### src/rtl/modulo_tabuleiro_param.sv
// -----------------------------------------------------------------------------
// modulo_tabuleiro_param
//
// Parametrised battleship board: ship and attack maps of ROWS x COLS cells,
// a POSITION -> ATTACK -> END game FSM with ship/hit/shot counters and a shot
// limit, and a column-scanned LED matrix driver.
//
// Ports:
//   clk          system clock
//   clr          asynchronous active-high reset (clears the whole game)
//   btn_confirm  raw level; rising edge toggles a ship (POSITION) or fires (ATTACK)
//   btn_start    raw level; rising edge advances the game phase
//   row_sel      target row    (values >= ROWS are invalid)
//   col_sel      target column (values >= COLS are invalid)
//   m_col        one-hot active-high column drive
//   m_line       row data for the active column
//   state        00 POSITION, 01 ATTACK, 10 END
//   ship_cnt     ships placed
//   hit_cnt      hits scored
//   shot_cnt     valid shots fired
//   last_res     00 none, 01 miss, 10 hit, 11 repeat/invalid
//   win          high in END when every ship was hit
// -----------------------------------------------------------------------------
module modulo_tabuleiro_param #(
  parameter int ROWS      = 7,
  parameter int COLS      = 5,
  parameter int SCAN_DIV  = 16,
  parameter int MAX_SHOTS = 12,
  localparam int RW = $clog2(ROWS),
  localparam int CW = $clog2(COLS),
  localparam int NW = $clog2(ROWS*COLS+1)
) (
  input  logic            clk,
  input  logic            clr,
  input  logic            btn_confirm,
  input  logic            btn_start,
  input  logic [RW-1:0]   row_sel,
  input  logic [CW-1:0]   col_sel,
  output logic [COLS-1:0] m_col,
  output logic [ROWS-1:0] m_line,
  output logic [1:0]      state,
  output logic [NW-1:0]   ship_cnt,
  output logic [NW-1:0]   hit_cnt,
  output logic [NW-1:0]   shot_cnt,
  output logic [1:0]      last_res,
  output logic            win
);

  localparam int CELLS = ROWS*COLS;
  localparam int IW    = $clog2(CELLS);

  localparam logic [1:0] ST_POS = 2'b00;
  localparam logic [1:0] ST_ATK = 2'b01;
  localparam logic [1:0] ST_END = 2'b10;

  localparam logic [1:0] RES_NONE = 2'b00;
  localparam logic [1:0] RES_MISS = 2'b01;
  localparam logic [1:0] RES_HIT  = 2'b10;
  localparam logic [1:0] RES_BAD  = 2'b11;

  localparam logic [NW-1:0] CELLS_N  = NW'(CELLS);
  localparam logic [NW-1:0] MAX_N    = NW'(MAX_SHOTS);
  localparam logic [RW:0]   ROWS_L   = (RW+1)'(ROWS);
  localparam logic [CW:0]   COLS_L   = (CW+1)'(COLS);
  localparam logic [CW-1:0] COL_LAST = CW'(COLS-1);

  // ---------------------------------------------------------------------------
  // Button conditioning: two synchroniser stages, one edge-history stage and a
  // registered pulse. Index 0 = confirm, index 1 = start.
  // ---------------------------------------------------------------------------
  logic [1:0] btn_raw;
  logic [2:0] sync_reg [2];
  logic [1:0] pulse_reg;
  logic       conf_p;
  logic       start_p;

  assign btn_raw = {btn_start, btn_confirm};
  assign conf_p  = pulse_reg[0];
  assign start_p = pulse_reg[1];

  always_ff @(posedge clk or posedge clr) begin
    if (clr) begin
      for (int i = 0; i < 2; i++) begin
        sync_reg[i] <= '0;
      end
      pulse_reg <= '0;
    end else begin
      for (int i = 0; i < 2; i++) begin
        sync_reg[i]  <= {sync_reg[i][1:0], btn_raw[i]};
        pulse_reg[i] <= sync_reg[i][1] & ~sync_reg[i][2];
      end
    end
  end

  // ---------------------------------------------------------------------------
  // Game state
  // ---------------------------------------------------------------------------
  logic [CELLS-1:0] ship_reg, ship_next;
  logic [CELLS-1:0] atk_reg,  atk_next;
  logic [1:0]       state_reg, state_next;
  logic [NW-1:0]    ship_cnt_reg, ship_cnt_next;
  logic [NW-1:0]    hit_cnt_reg,  hit_cnt_next;
  logic [NW-1:0]    shot_cnt_reg, shot_cnt_next;
  logic [1:0]       last_res_reg, last_res_next;
  logic             win_reg, win_next;

  logic             coord_ok;
  logic [IW-1:0]    cell_idx;

  assign coord_ok = ({1'b0, row_sel} < ROWS_L) && ({1'b0, col_sel} < COLS_L);
  // Only meaningful when coord_ok; out-of-range values are never used to index.
  assign cell_idx = IW'(32'(row_sel) * COLS + 32'(col_sel));

  always_comb begin
    ship_next     = ship_reg;
    atk_next      = atk_reg;
    state_next    = state_reg;
    ship_cnt_next = ship_cnt_reg;
    hit_cnt_next  = hit_cnt_reg;
    shot_cnt_next = shot_cnt_reg;
    last_res_next = last_res_reg;
    win_next      = win_reg;

    // Start wins over a coincident confirm; the confirm is simply dropped.
    if (start_p) begin
      case (state_reg)
        ST_POS: begin
          if (ship_cnt_reg != '0) begin
            state_next    = ST_ATK;
            atk_next      = '0;
            hit_cnt_next  = '0;
            shot_cnt_next = '0;
            last_res_next = RES_NONE;
          end
        end
        ST_END: begin
          state_next    = ST_POS;
          ship_next     = '0;
          atk_next      = '0;
          ship_cnt_next = '0;
          hit_cnt_next  = '0;
          shot_cnt_next = '0;
          last_res_next = RES_NONE;
          win_next      = 1'b0;
        end
        default: ;
      endcase
    end else if (conf_p && (state_reg == ST_POS || state_reg == ST_ATK)) begin
      if (!coord_ok) begin
        last_res_next = RES_BAD;
      end else if (state_reg == ST_POS) begin
        if (ship_reg[cell_idx]) begin
          ship_next[cell_idx] = 1'b0;
          if (ship_cnt_reg != '0) begin
            ship_cnt_next = ship_cnt_reg - 1'b1;
          end
        end else begin
          ship_next[cell_idx] = 1'b1;
          if (ship_cnt_reg != CELLS_N) begin
            ship_cnt_next = ship_cnt_reg + 1'b1;
          end
        end
      end else begin
        if (atk_reg[cell_idx]) begin
          last_res_next = RES_BAD;
        end else begin
          atk_next[cell_idx] = 1'b1;
          shot_cnt_next      = shot_cnt_reg + 1'b1;
          if (ship_reg[cell_idx]) begin
            hit_cnt_next  = hit_cnt_reg + 1'b1;
            last_res_next = RES_HIT;
          end else begin
            last_res_next = RES_MISS;
          end
          // End-of-game decision uses the freshly updated counts; a win on the
          // final permitted shot still counts as a win.
          if (hit_cnt_next == ship_cnt_reg) begin
            state_next = ST_END;
            win_next   = 1'b1;
          end else if (shot_cnt_next == MAX_N) begin
            state_next = ST_END;
            win_next   = 1'b0;
          end
        end
      end
    end

    // The unused encoding falls back to POSITION.
    if (state_reg == 2'b11) begin
      state_next = ST_POS;
    end
  end

  always_ff @(posedge clk or posedge clr) begin
    if (clr) begin
      ship_reg     <= '0;
      atk_reg      <= '0;
      state_reg    <= ST_POS;
      ship_cnt_reg <= '0;
      hit_cnt_reg  <= '0;
      shot_cnt_reg <= '0;
      last_res_reg <= RES_NONE;
      win_reg      <= 1'b0;
    end else begin
      ship_reg     <= ship_next;
      atk_reg      <= atk_next;
      state_reg    <= state_next;
      ship_cnt_reg <= ship_cnt_next;
      hit_cnt_reg  <= hit_cnt_next;
      shot_cnt_reg <= shot_cnt_next;
      last_res_reg <= last_res_next;
      win_reg      <= win_next;
    end
  end

  // ---------------------------------------------------------------------------
  // Matrix scan
  // ---------------------------------------------------------------------------
  logic [SCAN_DIV-1:0] presc_reg;
  logic [CW-1:0]       col_idx_reg, col_idx_next;
  logic [COLS-1:0]     m_col_reg;
  logic [ROWS-1:0]     m_line_reg, m_line_next;
  logic [CELLS-1:0]    src_map;
  logic                scan_tick;

  // Tick on the cycle the prescaler wraps back to zero.
  assign scan_tick = &presc_reg;

  always_comb begin
    col_idx_next = col_idx_reg;
    if (scan_tick) begin
      col_idx_next = (col_idx_reg == COL_LAST) ? '0 : col_idx_reg + 1'b1;
    end
  end

  always_comb begin
    case (state_reg)
      ST_POS:  src_map = ship_reg;
      ST_ATK:  src_map = atk_reg;
      // END blinks between hits only and the full fleet.
      ST_END:  src_map = presc_reg[SCAN_DIV-1] ? ship_reg : (ship_reg & atk_reg);
      default: src_map = ship_reg;
    endcase
  end

  generate
    for (genvar gi = 0; gi < ROWS; gi++) begin : g_row
      logic [COLS-1:0] row_bits;
      assign row_bits        = src_map[gi*COLS +: COLS];
      assign m_line_next[gi] = row_bits[col_idx_reg];
    end
  endgenerate

  always_ff @(posedge clk or posedge clr) begin
    if (clr) begin
      presc_reg   <= '0;
      col_idx_reg <= '0;
      m_col_reg   <= COLS'(1);
      m_line_reg  <= '0;
    end else begin
      presc_reg   <= presc_reg + 1'b1;
      col_idx_reg <= col_idx_next;
      m_col_reg   <= COLS'(1) << col_idx_reg;
      m_line_reg  <= m_line_next;
    end
  end

  assign m_col    = m_col_reg;
  assign m_line   = m_line_reg;
  assign state    = state_reg;
  assign ship_cnt = ship_cnt_reg;
  assign hit_cnt  = hit_cnt_reg;
  assign shot_cnt = shot_cnt_reg;
  assign last_res = last_res_reg;
  assign win      = win_reg;

endmodule

### config.mk
export PLATFORM = asap7
export DESIGN_NAME = modulo_tabuleiro_param
export DESIGN_NICKNAME = d
export VERILOG_FILES = /design/src/rtl/modulo_tabuleiro_param.sv
export SDC_FILE = /design/constraint.sdc
export NUM_CORES = 1
export LEC_CHECK = 0
export BUFFER_PORTS_ARGS = -buffer_cell BUFx4_ASAP7_75t_R
export CORE_MARGIN = 1
export CORE_UTILIZATION = 35
export CORNER = BC
export DETAILED_ROUTE_END_ITERATION = 10
export GPL_ROUTABILITY_DRIVEN = 0
export GPL_TIMING_DRIVEN = 0
export PLACE_DENSITY = 0.55
export SLEW_MARGIN = 20
export SYNTH_ARGS = -nofsm -noshare
export SYNTH_HDL_FRONTEND = slang
export SYNTH_SLANG_ARGS = --single-unit
### constraint.sdc
# times in ps, capacitances in fF
create_clock -name clk -period 376 [get_ports clk]
set_input_delay 0 -clock clk [delete_from_list [all_inputs] [get_ports clk]]
set_output_delay 0 -clock clk [all_outputs]
set_load 1 [all_outputs]
### asap7_excerpts/config.mk
# From asap7/config.mk (excerpt)
# A value set with ?= is a default, which the design's own settings replace.
export DONT_USE_CELLS          = *x1p*_ASAP7* *xp*_ASAP7*
export DONT_USE_CELLS          += SDF* ICG*
export IO_PLACER_H             ?= M4
export IO_PLACER_V             ?= M5
export MIN_ROUTING_LAYER       ?= M2
export MIN_CLK_ROUTING_LAYER   ?= M4
export MAX_ROUTING_LAYER       ?= M7
### asap7_excerpts/tech.lef
# From asap7/lef/asap7_tech_1x_201209.lef (excerpt)
LAYER M2
  TYPE ROUTING ;
  DIRECTION HORIZONTAL ;
  WIDTH 0.018 ;
  PITCH 0.045 0.036 ;
END M2
LAYER M3
  TYPE ROUTING ;
  DIRECTION VERTICAL ;
  PITCH 0.036 ;
  WIDTH 0.018 ;
END M3
LAYER M4
  TYPE ROUTING ;
  DIRECTION HORIZONTAL ;
  PITCH 0.048 ;
  WIDTH 0.024 ;
END M4
LAYER M5
  TYPE ROUTING ;
  DIRECTION VERTICAL ;
  PITCH 0.048 ;
  WIDTH 0.024 ;
END M5
LAYER M6
  TYPE ROUTING ;
  DIRECTION HORIZONTAL ;
  PITCH 0.064 ;
  WIDTH 0.032 ;
END M6
LAYER M7
  TYPE ROUTING ;
  DIRECTION VERTICAL ;
  PITCH 0.064 ;
  WIDTH 0.032 ;
  TYPE ROUTING ;
  DIRECTION VERTICAL ;
END M7
# From asap7/lef/asap7sc7p5t_28_R_1x_220121a.lef (excerpt)
SITE asap7sc7p5t
  CLASS CORE ;
  SIZE 0.054 BY 0.270 ;
END asap7sc7p5t
### asap7_excerpts/setRC.tcl
# From asap7/setRC.tcl (excerpt)
# Resistance in kohm and capacitance in fF, per um of wire. Final timing uses extracted values instead.
set_layer_rc -layer M2 -resistance 4.62311E-02 -capacitance 1.84542E-01
set_layer_rc -layer M3 -resistance 3.63251E-02 -capacitance 1.53955E-01
set_layer_rc -layer M4 -resistance 2.03083E-02 -capacitance 1.89434E-01
set_layer_rc -layer M5 -resistance 1.93005E-02 -capacitance 1.71593E-01
set_layer_rc -layer M6 -resistance 1.18619E-02 -capacitance 1.76146E-01
set_layer_rc -layer M7 -resistance 1.25311E-02 -capacitance 1.47030E-01
set_wire_rc -signal -resistance 3.23151E-02 -capacitance 1.73323E-01
set_wire_rc -clock -resistance 5.13971E-02 -capacitance 1.44549E-01
### asap7_excerpts/cells.lib
/* An excerpt, not the whole library; the values are those that the flow read. It holds, for a
   selection of cell families, the type with the most total area after synthesis of run 1. It also
   covers part of the worst setup path after layout of run 1. Some of that path's arcs have their
   delay table, with only the index points near the path's slews and loads. Of an arc's conditions,
   only those that set its delay on the path are kept. The other tables are samples, cut to their
   first index points. All files have the units and conditions of the first. Everything else is left
   out. */
/* asap7/lib/NLDM/asap7sc7p5t_AO_RVT_FF_nldm_211120.lib.gz */
library (asap7sc7p5t_AO_RVT_FF_nldm_211120) {
  delay_model : table_lookup;
  capacitive_load_unit (1,ff);
  leakage_power_unit : "1pW";
  time_unit : "1ps";
  voltage_unit : "1V";
  nom_temperature : 0;
  nom_voltage : 0.77;
  operating_conditions (PVT_0P77V_0C) {
    process : 1;
    temperature : 0;
    voltage : 0.77;
  }
  cell (AO221x1_ASAP7_75t_R) {
    area : 0.1458;
    leakage_power () {
      value : 77.6341;
    }
    pin (Y) {
      direction : output;
      function : "(A1 * A2) + (B1 * B2) + (C)";
    }
    pin (A1) {
      direction : input;
      capacitance : 0.524398;
    }
    pin (A2) {
      direction : input;
      capacitance : 0.490212;
    }
    pin (B1) {
      direction : input;
      capacitance : 0.570435;
    }
    pin (B2) {
      direction : input;
      capacitance : 0.537586;
    }
    pin (C) {
      direction : input;
      capacitance : 0.534412;
    }
  }
}
/* asap7/lib/NLDM/asap7sc7p5t_INVBUF_RVT_FF_nldm_220122.lib.gz */
library (asap7sc7p5t_INVBUF_RVT_FF_nldm_211120) {
  lu_table_template (delay_template_7x7_x1) {
    variable_1 : input_net_transition;
    variable_2 : total_output_net_capacitance;
  }
  cell (BUFx12f_ASAP7_75t_R) {
    area : 0.26244;
    pin (Y) {
      direction : output;
      function : "A";
      timing () {
        related_pin : "A";
        timing_sense : positive_unate;
        timing_type : combinational;
        cell_rise (delay_template_7x7_x1) {
          index_1 ("5, 10, 20, 40");
          index_2 ("5.76, 11.52");
          values ( \
            "11.7695, 13.6289", \
            "13.2901, 15.1454", \
            "15.7783, 17.655", \
            "19.1883, 21.0962" \
          );
        }
      }
    }
    pin (A) {
      direction : input;
      capacitance : 2.60175;
    }
  }
  cell (INVx2_ASAP7_75t_R) {
    area : 0.05832;
    pin (Y) {
      direction : output;
      function : "!A";
      timing () {
        related_pin : "A";
        timing_sense : negative_unate;
        timing_type : combinational;
        cell_fall (delay_template_7x7_x1) {
          index_1 ("20, 40");
          index_2 ("5.76, 11.52, 23.04");
          values ( \
            "14.151, 21.0103, 34.3626", \
            "18.3764, 26.9845, 40.8532" \
          );
        }
      }
    }
    pin (A) {
      direction : input;
      capacitance : 1.32045;
    }
  }
}
/* asap7/lib/NLDM/asap7sc7p5t_OA_RVT_FF_nldm_211120.lib.gz */
library (asap7sc7p5t_OA_RVT_FF_nldm_211120) {
  cell (OA21x2_ASAP7_75t_R) {
    area : 0.10206;
    leakage_power () {
      value : 118.393;
    }
    pin (Y) {
      direction : output;
      function : "(A1 * B) + (A2 * B)";
    }
    pin (A1) {
      direction : input;
      capacitance : 0.618357;
    }
    pin (A2) {
      direction : input;
      capacitance : 0.64849;
    }
    pin (B) {
      direction : input;
      capacitance : 0.636321;
    }
  }
}
/* asap7/lib/NLDM/asap7sc7p5t_SIMPLE_RVT_FF_nldm_211120.lib.gz */
library (asap7sc7p5t_SIMPLE_RVT_FF_nldm_250407) {
  lu_table_template (delay_template_7x7) {
    variable_1 : input_net_transition;
    variable_2 : total_output_net_capacitance;
  }
  cell (AND2x4_ASAP7_75t_R) {
    area : 0.1458;
    pin (Y) {
      direction : output;
      function : "(A * B)";
      timing () {
        related_pin : "B";
        timing_sense : positive_unate;
        timing_type : combinational;
        cell_rise (delay_template_7x7) {
          index_1 ("5, 10");
          index_2 ("2.88, 5.76");
          values ( \
            "14.0492, 16.5452", \
            "15.5063, 17.9984" \
          );
        }
      }
    }
    pin (A) {
      direction : input;
      capacitance : 1.12829;
    }
    pin (B) {
      direction : input;
      capacitance : 1.0873;
    }
  }
  cell (FAx1_ASAP7_75t_R) {
    area : 0.20412;
    pin (CON) {
      direction : output;
      function : "(!A * !B) + (!A * !CI) + (!B * !CI)";
    }
    pin (SN) {
      direction : output;
      function : "(A * B * !CI) + (A * !B * CI) + (!A * B * CI) + (!A * !B * !CI)";
      timing () {
        related_pin : "CON";
        timing_sense : negative_unate;
        timing_type : combinational_rise;
        when : "(!A * !B * CI)";
        cell_rise (delay_template_7x7) {
          index_1 ("20, 40");
          index_2 ("0.72, 1.44");
          values ( \
            "12.8218, 16.15", \
            "16.6515, 21.0538" \
          );
        }
      }
    }
    pin (A) {
      direction : input;
      capacitance : 2.04328;
    }
    pin (B) {
      direction : input;
      capacitance : 2.24198;
    }
    pin (CI) {
      direction : input;
      capacitance : 1.65129;
    }
  }
  cell (NAND2x1_ASAP7_75t_R) {
    area : 0.08748;
    pin (Y) {
      direction : output;
      function : "(!A) + (!B)";
      timing () {
        related_pin : "A";
        timing_sense : negative_unate;
        timing_type : combinational;
        cell_rise (delay_template_7x7) {
          index_1 ("20, 40");
          index_2 ("2.88, 5.76, 11.52");
          values ( \
            "18.764, 26.4519, 41.6977", \
            "24.8797, 33.49, 48.736" \
          );
        }
      }
    }
    pin (A) {
      direction : input;
      capacitance : 1.07898;
    }
    pin (B) {
      direction : input;
      capacitance : 1.08055;
    }
  }
  cell (NOR2x1_ASAP7_75t_R) {
    area : 0.08748;
    pin (Y) {
      direction : output;
      function : "(!A * !B)";
      timing () {
        related_pin : "B";
        timing_sense : negative_unate;
        timing_type : combinational;
        cell_rise (delay_template_7x7) {
          index_1 ("10, 20");
          index_2 ("1.44, 2.88");
          values ( \
            "9.4301, 13.2457", \
            "11.9025, 16.3684" \
          );
        }
      }
    }
    pin (A) {
      direction : input;
      capacitance : 1.08944;
    }
    pin (B) {
      direction : input;
      capacitance : 1.10419;
    }
  }
  cell (OR3x1_ASAP7_75t_R) {
    area : 0.08748;
    cell_leakage_power : 72.8067;
    leakage_power () {
      value : 72.8067;
    }
    pin (Y) {
      direction : output;
      function : "(A) + (B) + (C)";
    }
    pin (A) {
      direction : input;
      capacitance : 0.653695;
    }
    pin (B) {
      direction : input;
      capacitance : 0.613187;
    }
    pin (C) {
      direction : input;
      capacitance : 0.646268;
    }
  }
}
/* asap7/lib/NLDM/asap7sc7p5t_SEQ_RVT_FF_nldm_220123.lib */
library (asap7sc7p5t_SEQ_RVT_FF_nldm_220123) {
  power_lut_template (passive_power_template_7x1) {
    variable_1 : input_transition_time;
  }
  cell (DFFASRHQNx1_ASAP7_75t_R) {
    area : 0.37908;
    leakage_power () {
      value : 190.671;
    }
    pin (QN) {
      direction : output;
      function : "IQN";
    }
    pin (CLK) {
      direction : input;
      capacitance : 0.503152;
      internal_power () {
        when : "(!D * !RESETN * !SETN * !QN)";
        rise_power (passive_power_template_7x1) {
          index_1 ("5, 10, 20");
          values ( \
            "0.3345, 0.32966, 0.324972" \
          );
        }
      }
    }
    pin (D) {
      direction : input;
      capacitance : 0.623429;
    }
    pin (RESETN) {
      direction : input;
      capacitance : 0.802909;
    }
    pin (SETN) {
      direction : input;
      capacitance : 1.16446;
    }
    ff (IQN,IQNN) {
      clear : "!SETN";
      clocked_on : "CLK";
      next_state : "!D";
      preset : "!RESETN";
    }
  }
}
# Use of the excerpt's cells after synthesis of run 1

Instances and area:

| library cell                  | number | total area (sq um) |
|---|---|---|
| DFFASRHQNx1                   | 132    | 50.039 |
| AO221x1                       | 38     | 5.540 |
| OA21x2                        | 50     | 5.103 |
| OR3x1                         | 52     | 4.549 |
| NOR2x1                        | 50     | 4.374 |
| NAND2x1                       | 46     | 4.024 |
| BUFx12f                       | 2      | 0.525 |
| FAx1                          | 2      | 0.408 |
| AND2x4                        | 1      | 0.146 |
| types not in the excerpt (40) | 508    | 50.447 |
| all cells                     | 881    | 125.155 |

# Slew, load and delay along the final worst setup path of run 1

With extracted wires. A load is pins plus wire; the timer also models wire resistance, so a delay can differ from the table's value at that load.

Path type: input -> register
Arrival at the input port: 0.0 ps

Arcs:

| library cell | arc       | edges        | input wire delay (ps) | input slew (ps) | output load (fF) | cell delay (ps) |
|---|---|---|---|---|---|---|
| BUFx12f      | A to Y    | rise to rise | 0.2                   | 0.6             | 9.79             | 11.2 |
| BUFx12f      | A to Y    | rise to rise | 0.7                   | 10.3            | 8.41             | 14.0 |
| AND2x4       | B to Y    | rise to rise | 0.7                   | 9.0             | 3.39             | 15.6 |
| FAx1         | A to CON  | rise to fall | 0.2                   | 9.2             | 1.36             | 14.8 |
| FAx1         | CON to SN | fall to rise | 0.0                   | 22.7            | 0.83             | 13.8 |
| BUFx3        | A to Y    | rise to rise | 0.1                   | 26.4            | 12.35            | 25.0 |
| INVx2        | A to Y    | rise to fall | 5.6                   | 34.6            | 6.57             | 18.1 |
| BUFx3        | A to Y    | fall to fall | 0.4                   | 24.4            | 9.25             | 24.9 |
| BUFx2        | A to Y    | fall to fall | 0.4                   | 19.8            | 11.21            | 29.8 |
| NAND2x1      | A to Y    | fall to rise | 1.6                   | 33.2            | 5.82             | 31.0 |
| OA33x2       | A3 to Y   | rise to rise | 0.3                   | 43.8            | 0.89             | 24.1 |
| AND4x1       | B to Y    | rise to rise | 0.1                   | 8.0             | 2.17             | 26.1 |
| AOI211x1     | B to Y    | rise to fall | 0.2                   | 19.5            | 1.43             | 12.4 |
| OR4x1        | A to Y    | fall to fall | 0.3                   | 22.6            | 5.42             | 39.4 |
| AND2x4       | A to Y    | fall to fall | 2.4                   | 36.3            | 7.01             | 26.4 |
| BUFx12f      | A to Y    | fall to fall | 0.4                   | 13.4            | 11.34            | 16.1 |
| NOR2x1       | B to Y    | fall to rise | 0.6                   | 10.0            | 2.41             | 11.9 |
| AND4x1       | A to Y    | rise to rise | 0.2                   | 21.3            | 1.11             | 24.6 |
| AO211x2      | B to Y    | rise to rise | 0.1                   | 12.7            | 0.68             | 18.3 |

Arrival time: 412.0 ps
Data required time: 422.5 ps
Path slack: 10.5 ps

==> parameters.txt, run 1 <==
Parameter                              Value

Worst setup path
  Family of cells with the greatest summed delay on the critical path    simple AND/OR/NAND/NOR gates
  Delay contributed by the slowest stage of the critical path    39 ps
  Nature of the critical path endpoint    flop
  Count of buffer and inverter cells on the critical path    7
  Critical path peak fanout    10
  List of cells traversed by the critical path    BUFx12f > BUFx12f > AND2x4 > FAx1 > BUFx3 > INVx2 > BUFx3 > BUFx2 > NAND2x1 > OA33x2 > AND4x1 > AOI211x1 > OR4x1 > AND2x4 > BUFx12f > NOR2x1 > AND4x1 > AO211x2
  Dominant cell type by count on the critical path    BUFx12f_ASAP7_75t_R
  Worst Path Required    423 ps
  Critical setup path kind    input port to flop
  Slowest stage cell, crit path    OR4x1_ASAP7_75t_R
  Startpoint type of the worst setup path    input port
  Critical path data arrival time    412 ps

Clock tree
  Inserted Clock Buffers    17
  Clock tree from TritonCTS    done
  Later-pin clock latency in the skew report    64 ps
  Largest buffer count on any clock path    2
  Clock-pin slew on the worst setup and hold paths    12 ps
  Number of H-tree levels    4
  CTS sink cnt    132
  Master cell of the clock root buffer    BUFx4_ASAP7_75t_R

Route
  Detailed Route WL    3470 um
  Routed length on M4    353 um
  Detailed-route vias per instance    7.96
  DRC errors left    0
  Detailed Routing Iterations Pass 1    4
  Detailed-routed wire length on M3    1640 um
  Routed wire per std cell    2.78 um
  Detailed Route Iter0 Violations    289
  Routed via count    9930
  Number of routed nets with antenna violations    0
  Length of routed wiring on M2    1380 um

Yosys
  Number of storage elements in the synthesis netlist    132
  Yosys synthesis warning count    1
  Summed instance area of the synthesized netlist    125 um2
  Gate count of the mapped netlist    881
  Avg Inst Size Synth    0.142 um2
  Distinct cell type count of the synthesized netlist    49
  Portion of the post-synthesis area used by sequential elements    0.400

Placement
  Post-Place Cells    1196
  Port Buffers    43
  Placement Cell Area    141 um2
  Pre-CTS setup slack    -61.5 ps
  Detailed placer's ending HPWL    2460 um

Finish
  Number of cells in the finished layout apart from fillers    1247
  Post-route standard cell area excluding fillers    148 um2
  Top library cells by usage in the layout, fill and taps aside    DFFASRHQNx1_ASAP7_75t_R, TIEHIx1_ASAP7_75t_R, INVx1_ASAP7_75t_R, BUFx2_ASAP7_75t_R, OR3x1_ASAP7_75t_R
  Fraction of final layout cells with drive strength greater than 1    0.296
  Area growth from synthesis to layout    18.0%
  Total Nets Final    1109
  Antenna diode count    0

Floorplan
  Starting utilization of the core area    0.356
  Core area    351 um2
  Die span in y    20.9 um
  Width of the die    20.9 um
  Ports placed on the boundary    45
  Area of the die    437 um2
  FP Rows    69

Global route
  Total routing usage reported by global routing    0.0960
  Maximum number of pins on one net before global-route repair    45
  Vias in the first global route    8330
  Wire length of the first global-routing pass    5060 um
  Residual overflow from global routing    0

Timing
  RSZ-0062 raised after global routing    false
  Least setup slack across all paths after layout    10.5 ps
  Crit path time final    365 ps
  Final number of hold-violating endpoints    0
  Max Clock Freq    2740 MHz
  Period utilisation layout    0.972
  Transition time at the pin with the least slew margin    89.9 ps
  Number of failing setup endpoints in the final timing report    0
  Worst Skew    4.37 ps
  Number of max-slew violations in the final report    0
  Max-slew headroom at the worst pin    0.719

Run status
  Result of the run    complete, no violations

Power
  Overall power    0.00182 W
  Leakage power of the design    78.9 nW
  Peak supply drop    3.25 mV
  Pwr/cell area    12300 nW/um2

Hold path
  Hold/Removal Path Class    input port to flop

Flow run
  MaxCap Viol Count    0
path summary, 6_finish.rpt:
check | startpoint | end | slack, ps | cells after the start
min in group asynchronous | clr | sync_reg[4]$_DFF_PP0_ | 3 | 6
min reg2reg | sync_reg[0]$_DFF_PP0_ | sync_reg[1]$_DFF_PP0_ | 29 | 1
max reg2reg | presc_reg[0]$_DFF_PP0_ | col_idx_reg[2]$_DFFE_PP0P_ | 23 | 11
min | col_sel[0] | last_res[1]$_DFFE_PP0P_ | 1 | 5
max | row_sel[0] | win$_DFFE_PP0P_ | 11 | 18
max in group asynchronous | clr | m_col[0]$_DFF_PP1_ | 234 | 9
power breakdown:
group | total, W | internal, W | switching (W)
logic | 0.000654 | 0.000333 | 0.000321
registers | 0.000594 | 0.000504 | 0.0000897
clock network | 0.000573 | 0.000348 | 0.000225
total | 0.00182 | 0.00118 | 0.000635
cell usage after synthesis (all sizes together):
cell,instances,area (um2)
DFFASRHQN,132,50.0
INV,89,3.97
BUF,60,5.48
OR3,52,4.55
AO21,51,4.51
AND3,50,4.42
NOR2,50,4.37
OA21,50,5.10
NAND2,47,4.17
AO221,38,5.54
AND2,33,2.95
AOI21,27,3.15
OAI21,27,3.15
AO32,23,2.68
OAI22,18,2.62
OR4,18,1.84
OR2,16,1.40
XOR2,16,2.58
AND4,15,1.53
OA211,14,1.63
XNOR2,14,2.29
OA31,7,1.53
OR5,5,0.583
AO211,4,0.933
AO22,3,0.394
AO31,3,0.700
AOI211,3,0.525
AOI221,3,0.612
AO33,2,0.292
FA,2,0.408
NOR3,2,0.321
OA33,2,0.292
AND5,1,0.117
MAJ,1,0.131
NAND3,1,0.160
OA22,1,0.146
TIEHI,1,0.0437
metrics by stage:
stage	utilization	setup TNS, ps	hold slack, ps
2_1_floorplan	-	-27.6	-9.97
5_1_grt	0.421	0	0.622
3_3_place_gp	0.399	-2857	6.25
3_5_place_dp	0.402	-2840	6.27
6_report	0.421	0	1.28
4_1_cts	0.420	0	0.363
logic make-up after synthesis:
family / after synthesis / synth area share
DFF: 132 / 0.400
adders and majority gates: 3 / 0.00431
and+or+nand+nor: 290 / 0.211
AOI/OAI and AO/OA: 276 / 0.270
other: 1 / 0.000349
buffers and inverters: 149 / 0.0755
xor gates and xnor gates: 30 / 0.0389
worst register-to-register path, delay by kind of cell, from the launching register on:
family / cells / stage delay (ps)
AND/OR/NAND/NOR: 9 / 257
flip-flops: 1 / 54
AO/OA/AOI/OAI: 2 / 25
timing repair:
item | in CTS | in global routing
setup endpoints to repair | 0 | 36
hold buffers | 18 | 0
hold endpoints to repair | 66 | 0
gates resized for setup | 0 | 3
setup buffers | 0 | 2
routing by layer:
| metal | global-route usage | up-vias | share of wire |
|---|---|---|---|
| M6 | 0 | 0 | 0.0014 |
| M3 | 0.186 | 650 | 0.47 |
| M7 | 0 | - | 0 |
| M4 | 0.0267 | 91 | 0.10 |
| M1 | - | 3452 | - |
| M2 | 0.235 | 5734 | 0.40 |
| M5 | 0.0229 | 3 | 0.025 |
final cells by class:
cell class,count,area [um2]
plain buffers,60,6.09
clock buffers,25,4.64
clock inverters,6,0.496
fillers,1848,203
inverters,89,4.05
multi-input cells,599,65.7
flip-flops and latches,132,50.0
well taps,138,4.02
tie cells,132,5.77
repair buffers,66,6.84
Power figures use the tool's default switching activity.
==> run 2: changes to the inputs <==
--- a/config.mk
+++ b/config.mk
@@ -5,10 +5,12 @@
 export SDC_FILE = /design/constraint.sdc
 export NUM_CORES = 1
 export LEC_CHECK = 0
+export ABC_AREA = 1
 export BUFFER_PORTS_ARGS = -buffer_cell BUFx4_ASAP7_75t_R
 export CORE_MARGIN = 1
 export CORE_UTILIZATION = 35
 export CORNER = BC
+export CTS_CLUSTER_DIAMETER = 10
 export DETAILED_ROUTE_END_ITERATION = 10
 export GPL_ROUTABILITY_DRIVEN = 0
 export GPL_TIMING_DRIVEN = 0
==> parameters.txt, run 2 <==
Parameter                              Value

Timing
  RSZ-0062 raised after global routing    false
  Number of max-slew violations in the final report    0
  Worst Skew    6.02 ps
  Number of failing setup endpoints in the final timing report    0
  Final number of hold-violating endpoints    0
  Crit path time final    340 ps
  Max-slew headroom at the worst pin    0.730
  Max Clock Freq    2940 MHz
  Period utilisation layout    0.905
  Transition time at the pin with the least slew margin    86.5 ps
  Setup TNS after final layout    0 ps

Route
  Detailed Routing Iterations Pass 1    4
  Detailed-route vias per instance    7.36
  DRC errors left    0
  Detailed Route Iter0 Violations    225
  Detailed Route WL    3590 um
  Routed wire per std cell    2.56 um
  Number of routed nets with antenna violations    0
  Routed via count    10300

Worst setup path
  List of cells traversed by the critical path    BUFx4 > AND2x2 > FAx1 > BUFx2 > INVx1 > BUFx2 > OAI21x1 > NOR2x1 > NOR2x1 > NOR2x1 > OAI21x1 > NAND2x1 > OAI21x1 > OAI21x1 > BUFx6f > INVx6 > NAND2x2 > INVx2 > AOI22x1 > OAI21x1 > INVx1 > AO21x2
  Critical R2R Launch    presc_reg[0]$_DFF_PP0_
  Critical path data arrival time    387 ps
  Delay contributed by the slowest stage of the critical path    42 ps
  Family of cells with the greatest summed delay on the critical path    buffers and inverters
  Count of buffer and inverter cells on the critical path    8
  R2r worst-path depth    17
  Dominant cell type by count on the critical path    OAI21x1_ASAP7_75t_R
  Number of stages on the worst setup path    22
  Critical path peak fanout    10
  Startpoint type of the worst setup path    input port
  Reg2reg end    col_idx_reg[2]$_DFFE_PP0P_
  Worst Path Required    423 ps
  Nature of the critical path endpoint    flop
  Critical setup path kind    input port to flop
  Slowest stage cell, crit path    FAx1_ASAP7_75t_R
  Slack of the worst reg-to-reg path    51 ps

Yosys
  Number of storage elements in the synthesis netlist    132
  List of most frequent post-synthesis cells    NAND2x1_ASAP7_75t_R, DFFASRHQNx1_ASAP7_75t_R, INVx1_ASAP7_75t_R, NOR2x1_ASAP7_75t_R, AO21x1_ASAP7_75t_R
  Avg Inst Size Synth    0.131 um2
  Distinct cell type count of the synthesized netlist    39
  Ys async rst share    1.00
  Most used flip-flop cell after synthesis    DFFASRHQNx1_ASAP7_75t_R
  Summed instance area of the synthesized netlist    136 um2
  Portion of the post-synthesis area used by sequential elements    0.369
  Gate count of the mapped netlist    1033
  Synth area leaders    DFFASRHQNx1_ASAP7_75t_R, NAND2x1_ASAP7_75t_R, NOR2x1_ASAP7_75t_R
  Yosys top cell by area    DFFASRHQNx1_ASAP7_75t_R
  Yosys top cell area share    0.369
  Yosys synthesis warning count    1
  Count leader, synth    NAND2x1_ASAP7_75t_R

Floorplan
  Core area    381 um2
  Area of the die    470 um2
  Starting utilization of the core area    0.356
  Die span in y    21.7 um
  Width of the die    21.7 um
  Ports placed on the boundary    45
  FP Rows    72

Clock tree
  Largest buffer count on any clock path    2
  CTS sink cnt    132
  Cts-stage hold buffer count    17
  Inserted Clock Buffers    17
  Total setup buffers inserted after CTS    0
  CTS resizes    0
  Number of H-tree levels    4
  Clock-pin slew on the worst setup and hold paths    14 ps
  Clock tree from TritonCTS    done
  Later-pin clock latency in the skew report    65 ps
  Master cell of the clock root buffer    BUFx4_ASAP7_75t_R

Hold path
  End point of the most critical hold path    atk_reg[15]$_DFFE_PP0P_
  Hold/Removal Path Class    input port to flop
  WHS Path Cells    5
  Hold path startpoint    row_sel[2]

Power
  Peak supply drop    4.18 mV
  Overall power    0.00233 W
  Leakage power of the design    84.9 nW
  Pwr/cell area    14800 nW/um2

Global route
  Vias in the first global route    9041
  Residual overflow from global routing    0
  Total routing usage reported by global routing    0.0910
  Maximum number of pins on one net before global-route repair    44
  Wire length of the first global-routing pass    5300 um

Placement
  Detailed placer's ending HPWL    2550 um
  Port Buffers    41

Finish
  Flip-flop and latch area    50.0 um2
  Antenna diode count    0
  Total Nets Final    1256
  Most common cell after layout, fill and taps aside    NAND2x1_ASAP7_75t_R
  Area growth from synthesis to layout    16.4%
  Top library cells by usage in the layout, fill and taps aside    NAND2x1_ASAP7_75t_R, DFFASRHQNx1_ASAP7_75t_R, TIEHIx1_ASAP7_75t_R, INVx1_ASAP7_75t_R, NOR2x1_ASAP7_75t_R
  Multi-input gate area in the final layout    73.7 um2
  Count of filler cells inserted in the layout    1952
  Fraction of final layout cells with drive strength greater than 1    0.229

Run status
  Result of the run    complete, no violations

Flow run
  MaxCap Viol Count    0
-- run 2: cell count changes after synthesis, sizes merged, moves of 15 or more --
cell and change:
OR3 -52, NAND2 +105, NOR2 +58, OAI22 -17, INV +42, OR2 -15, AO21 +23, OR4 -17
XOR2 +21, AOI21 +34
-- run 2: worst max path at each step --
stage                          start                 endpoint  slack [ps]
after floorplan           row_sel[0]     state[0]$_DFFE_PP0P_          28
after global placement           clr       m_col[0]$_DFF_PP1_         -95
after detailed placement  col_sel[0]  ship_cnt[3]$_DFFE_PP0P_         -21
after CTS                 col_sel[0]  ship_cnt[3]$_DFFE_PP0P_          42
after global routing      col_sel[0]  ship_cnt[3]$_DFFE_PP0P_          25
final                     col_sel[0]  ship_cnt[3]$_DFFE_PP0P_          36
-- run 2: area by class of cell --
cell class / instances / area share
sequential: 132 / 0.317
multi-input combinational: 706 / 0.467
tap: 144 / 0.0266
inverter: 131 / 0.0373
buffer: 63 / 0.0371
clock inverter: 13 / 0.0137
timing repair buffer: 61 / 0.0405
clock buffer: 19 / 0.0239
tie: 132 / 0.0366
-- run 2: through the flow --
stage          area [um2]  setup WS (ps)  hold WS, ps  utilization  instances
6_report              158           35.7         7.54        0.414       1401
5_1_grt               158           24.9         3.09        0.414       1401
2_1_floorplan         141           28.0        -9.97            -       1164
4_1_cts               158           41.7         4.28        0.414       1401
3_3_place_gp          150          -94.9         6.24        0.393       1349
3_5_place_dp          151          -21.0         6.35        0.395       1352
-- run 2: worst min-delay path: cells and delay by family --
family | cells | cell delay (ps)
compound gates | 1 | 7
buf+inv | 1 | 11
simple gates | 3 | 64
-- run 2: cells by family (layout without fill, tap and decap cells) --
logic type	after synthesis	in the layout	share of synthesized area
flip-flops	132	132	0.369
AO/OA/AOI/OAI	284	284	0.233
AND/OR/NAND/NOR	377	377	0.256
buffers and inverters	194	287	0.0865
other	1	132	0.000323
XOR/XNOR	43	43	0.0513
adder cells (fa/ha/maj)	2	2	0.00301
-- run 2: layer usage --
layer	track usage	up-vias	wire length (um)
M1	-	3712	-
M2	0.213	5887	1390
M3	0.190	628	1800
M4	0.0227	78	323
M5	0.0164	0	72
M6	0	0	0
M7	0	-	0
-- run 2: where the power goes --
group	leakage [nW]	total (W)	switching, W	internal (W)
Combinational	66.6	0.00120	0.000703	0.000499
Clock	4.64	0.000572	0.000265	0.000307
Sequential	13.7	0.000559	0.0000830	0.000476
==> run 3: changes to the inputs <==
==> constraint.sdc (replaced) <==
# times in ps, capacitances in fF
create_clock -name clk -period 376 [get_ports clk]
set_input_delay 37.6 -clock clk [delete_from_list [all_inputs] [get_ports clk]]
set_output_delay 37.6 -clock clk [all_outputs]
set_load 1 [all_outputs]
==> parameters.txt, run 3 (synthesis gave the netlist of run 2 again) <==
Parameter                              Value

Global route
  Maximum number of pins on one net before global-route repair    49
  Wire length of the first global-routing pass    5250 um
  Total routing usage reported by global routing    0.0905
  Residual overflow from global routing    0
  Vias in the first global route    8922

Finish
  Post-layout utilization of the core    0.411
  Flip-flop and latch area    50.0 um2
  Multi-input gate area in the final layout    73.7 um2
  Area growth from synthesis to layout    15.7%
  Antenna diode count    0
  Fraction of final layout cells with drive strength greater than 1    0.223
  Most common cell after layout, fill and taps aside    NAND2x1_ASAP7_75t_R
  Total Nets Final    1245
  Count of filler cells inserted in the layout    1937
  Top library cells by usage in the layout, fill and taps aside    NAND2x1_ASAP7_75t_R, DFFASRHQNx1_ASAP7_75t_R, TIEHIx1_ASAP7_75t_R, INVx1_ASAP7_75t_R, NOR2x1_ASAP7_75t_R

Timing
  Max Clock Freq    2750 MHz
  Max-slew headroom at the worst pin    0.676
  Post-route worst hold slack    4.68 ps
  Number of failing setup endpoints in the final timing report    0
  Final number of hold-violating endpoints    0
  Worst Skew    4.98 ps
  Transition time at the pin with the least slew margin    104 ps
  Period utilisation layout    0.968
  Number of max-slew violations in the final report    0
  Crit path time final    364 ps
  RSZ-0062 raised after global routing    false

Floorplan
  Die span in y    21.7 um
  FP Rows    72
  Core area    381 um2
  Width of the die    21.7 um
  Starting utilization of the core area    0.356
  Area of the die    470 um2
  Ports placed on the boundary    45

Power
  Portion of total power attributed to combinational logic    0.517
  Leakage power of the design    84.2 nW
  Pwr/cell area    14800 nW/um2
  Switching power as a share of total power    0.453
  Peak supply drop    4.96 mV
  Sequential Power Share    0.240
  Reported net switching power    0.00105 W
  Part of the power in the clock network    0.242
  Cell-internal power    0.00127 W

Clock tree
  Clock tree from TritonCTS    done
  Inserted Clock Buffers    17
  Master cell of the clock root buffer    BUFx4_ASAP7_75t_R
  Number of H-tree levels    4
  Clock-pin slew on the worst setup and hold paths    13 ps
  Largest buffer count on any clock path    2
  Total setup buffers inserted after CTS    0
  CTS sink cnt    132
  Later-pin clock latency in the skew report    64 ps

Route
  Detailed Route Iter0 Violations    295
  Number of routed nets with antenna violations    0
  Routed length on M4    293 um
  Routed via count    10100
  Length of routed wiring on M2    1370 um
  DRC errors left    0
  Routed wire per std cell    2.56 um
  Detailed Routing Iterations Pass 1    4
  Detailed-route vias per instance    7.28
  Detailed-routed wire length on M3    1850 um
  Detailed Route WL    3560 um

Worst setup path
  Worst Path Required    421 ps
  Timing startpoint of the critical path    col_sel[0]
  Nature of the critical path endpoint    flop
  Critical setup path kind    input port to flop
  Critical path peak fanout    10
  Startpoint type of the worst setup path    input port
  Critical path data arrival time    409 ps
  Critical R2R Launch    presc_reg[0]$_DFF_PP0_

Flow run
  MaxCap Viol Count    0

Hold path
  Hold/Removal Path Class    input port to async pin

Run status
  Result of the run    complete, no violations

Placement
  Port Buffers    41
  Detailed placer's ending HPWL    2530 um
run 3: worst max-delay path, stage by stage:
cell and delay (ps):
BUFx4_ASAP7_75t_R 18, AND2x2_ASAP7_75t_R 18, FAx1_ASAP7_75t_R 41, BUFx3_ASAP7_75t_R 22, INVx1_ASAP7_75t_R 11, BUFx4f_ASAP7_75t_R 22, AOI21x1_ASAP7_75t_R 14, NAND2x1_ASAP7_75t_R 9
NAND2x1_ASAP7_75t_R 18, NOR2x1_ASAP7_75t_R 15, OAI21x1_ASAP7_75t_R 15, AND3x1_ASAP7_75t_R 22, OAI21x1_ASAP7_75t_R 17, BUFx6f_ASAP7_75t_R 24, BUFx3_ASAP7_75t_R 25, BUFx3_ASAP7_75t_R 28
NAND2x1_ASAP7_75t_R 12, AO32x1_ASAP7_75t_R 19
run 3: layout make-up:
| class | instances | area share |
|---|---|---|
| clock buffers | 18 | 0.0230 |
| clock inverters | 14 | 0.0143 |
| well taps | 144 | 0.0268 |
| inverters | 131 | 0.0378 |
| multi-input cells | 706 | 0.470 |
| tie cells | 132 | 0.0368 |
| repair buffers | 50 | 0.0340 |
| flip-flops and latches | 132 | 0.319 |
| plain buffers | 63 | 0.0378 |
run 3: path summary, 6_finish.rpt:
check / to / slack (ps) / cells past startpoint
worst max-delay path: ship_reg[5]$_DFFE_PP0P_ / 12 / 18
worst min-delay path: presc_reg[11]$_DFF_PP0_ / 5 / 3
worst max register to register: col_idx_reg[2]$_DFFE_PP0P_ / 55 / 17
worst min register to register: sync_reg[1]$_DFF_PP0_ / 29 / 1
max in group asynchronous: ship_reg[15]$_DFFE_PP0P_ / 271 / 5
min in group clk: sync_reg[3]$_DFF_PP0_ / 14 / 4
run 3: what timing repair did:
item | CTS | global route
resized for setup | 0 | 1
endpoints found under the setup margin | 0 | 9
hold endpoints to repair | 34 | 0
hold buffers | 7 | 0
run 3: stage by stage:
| step | setup slack [ps] | std cells | power (W) | setup TNS, ps | cell area, um2 |
|---|---|---|---|---|---|
| after detailed placement | -47.3 | 1351 | 0.00176 | -2582 | 150 |
| final | 11.9 | 1390 | 0.00232 | 0 | 157 |
| after CTS | 12.0 | 1390 | 0.00233 | 0 | 157 |
| after global routing | 2.84 | 1390 | 0.00240 | 0 | 157 |
| after global placement | -46.4 | 1349 | 0.00176 | -2486 | 150 |
| after floorplan | -0.152 | 1164 | 0.00152 | -0.152 | 141 |
run 3: layer usage:
layer | part of all wire | up-vias | global-route usage
M5 | 0.013 | 4 | 0.0136
M3 | 0.52 | 593 | 0.195
M1 | - | 3690 | -
M2 | 0.38 | 5766 | 0.208
M7 | 0.00084 | - | 0
M6 | 0 | 4 | 0
M4 | 0.082 | 56 | 0.0212
run 3: power groups by stage:
stage	registers (W)	clock network [W]	logic, W
2_1_floorplan	0.000555	0	0.000962
3_3_place_gp	0.000568	0	0.00119
3_5_place_dp	0.000567	0	0.00119
4_1_cts	0.000558	0.000569	0.00120
5_1_grt	0.000564	0.000585	0.00125
6_report	0.000558	0.000563	0.00120
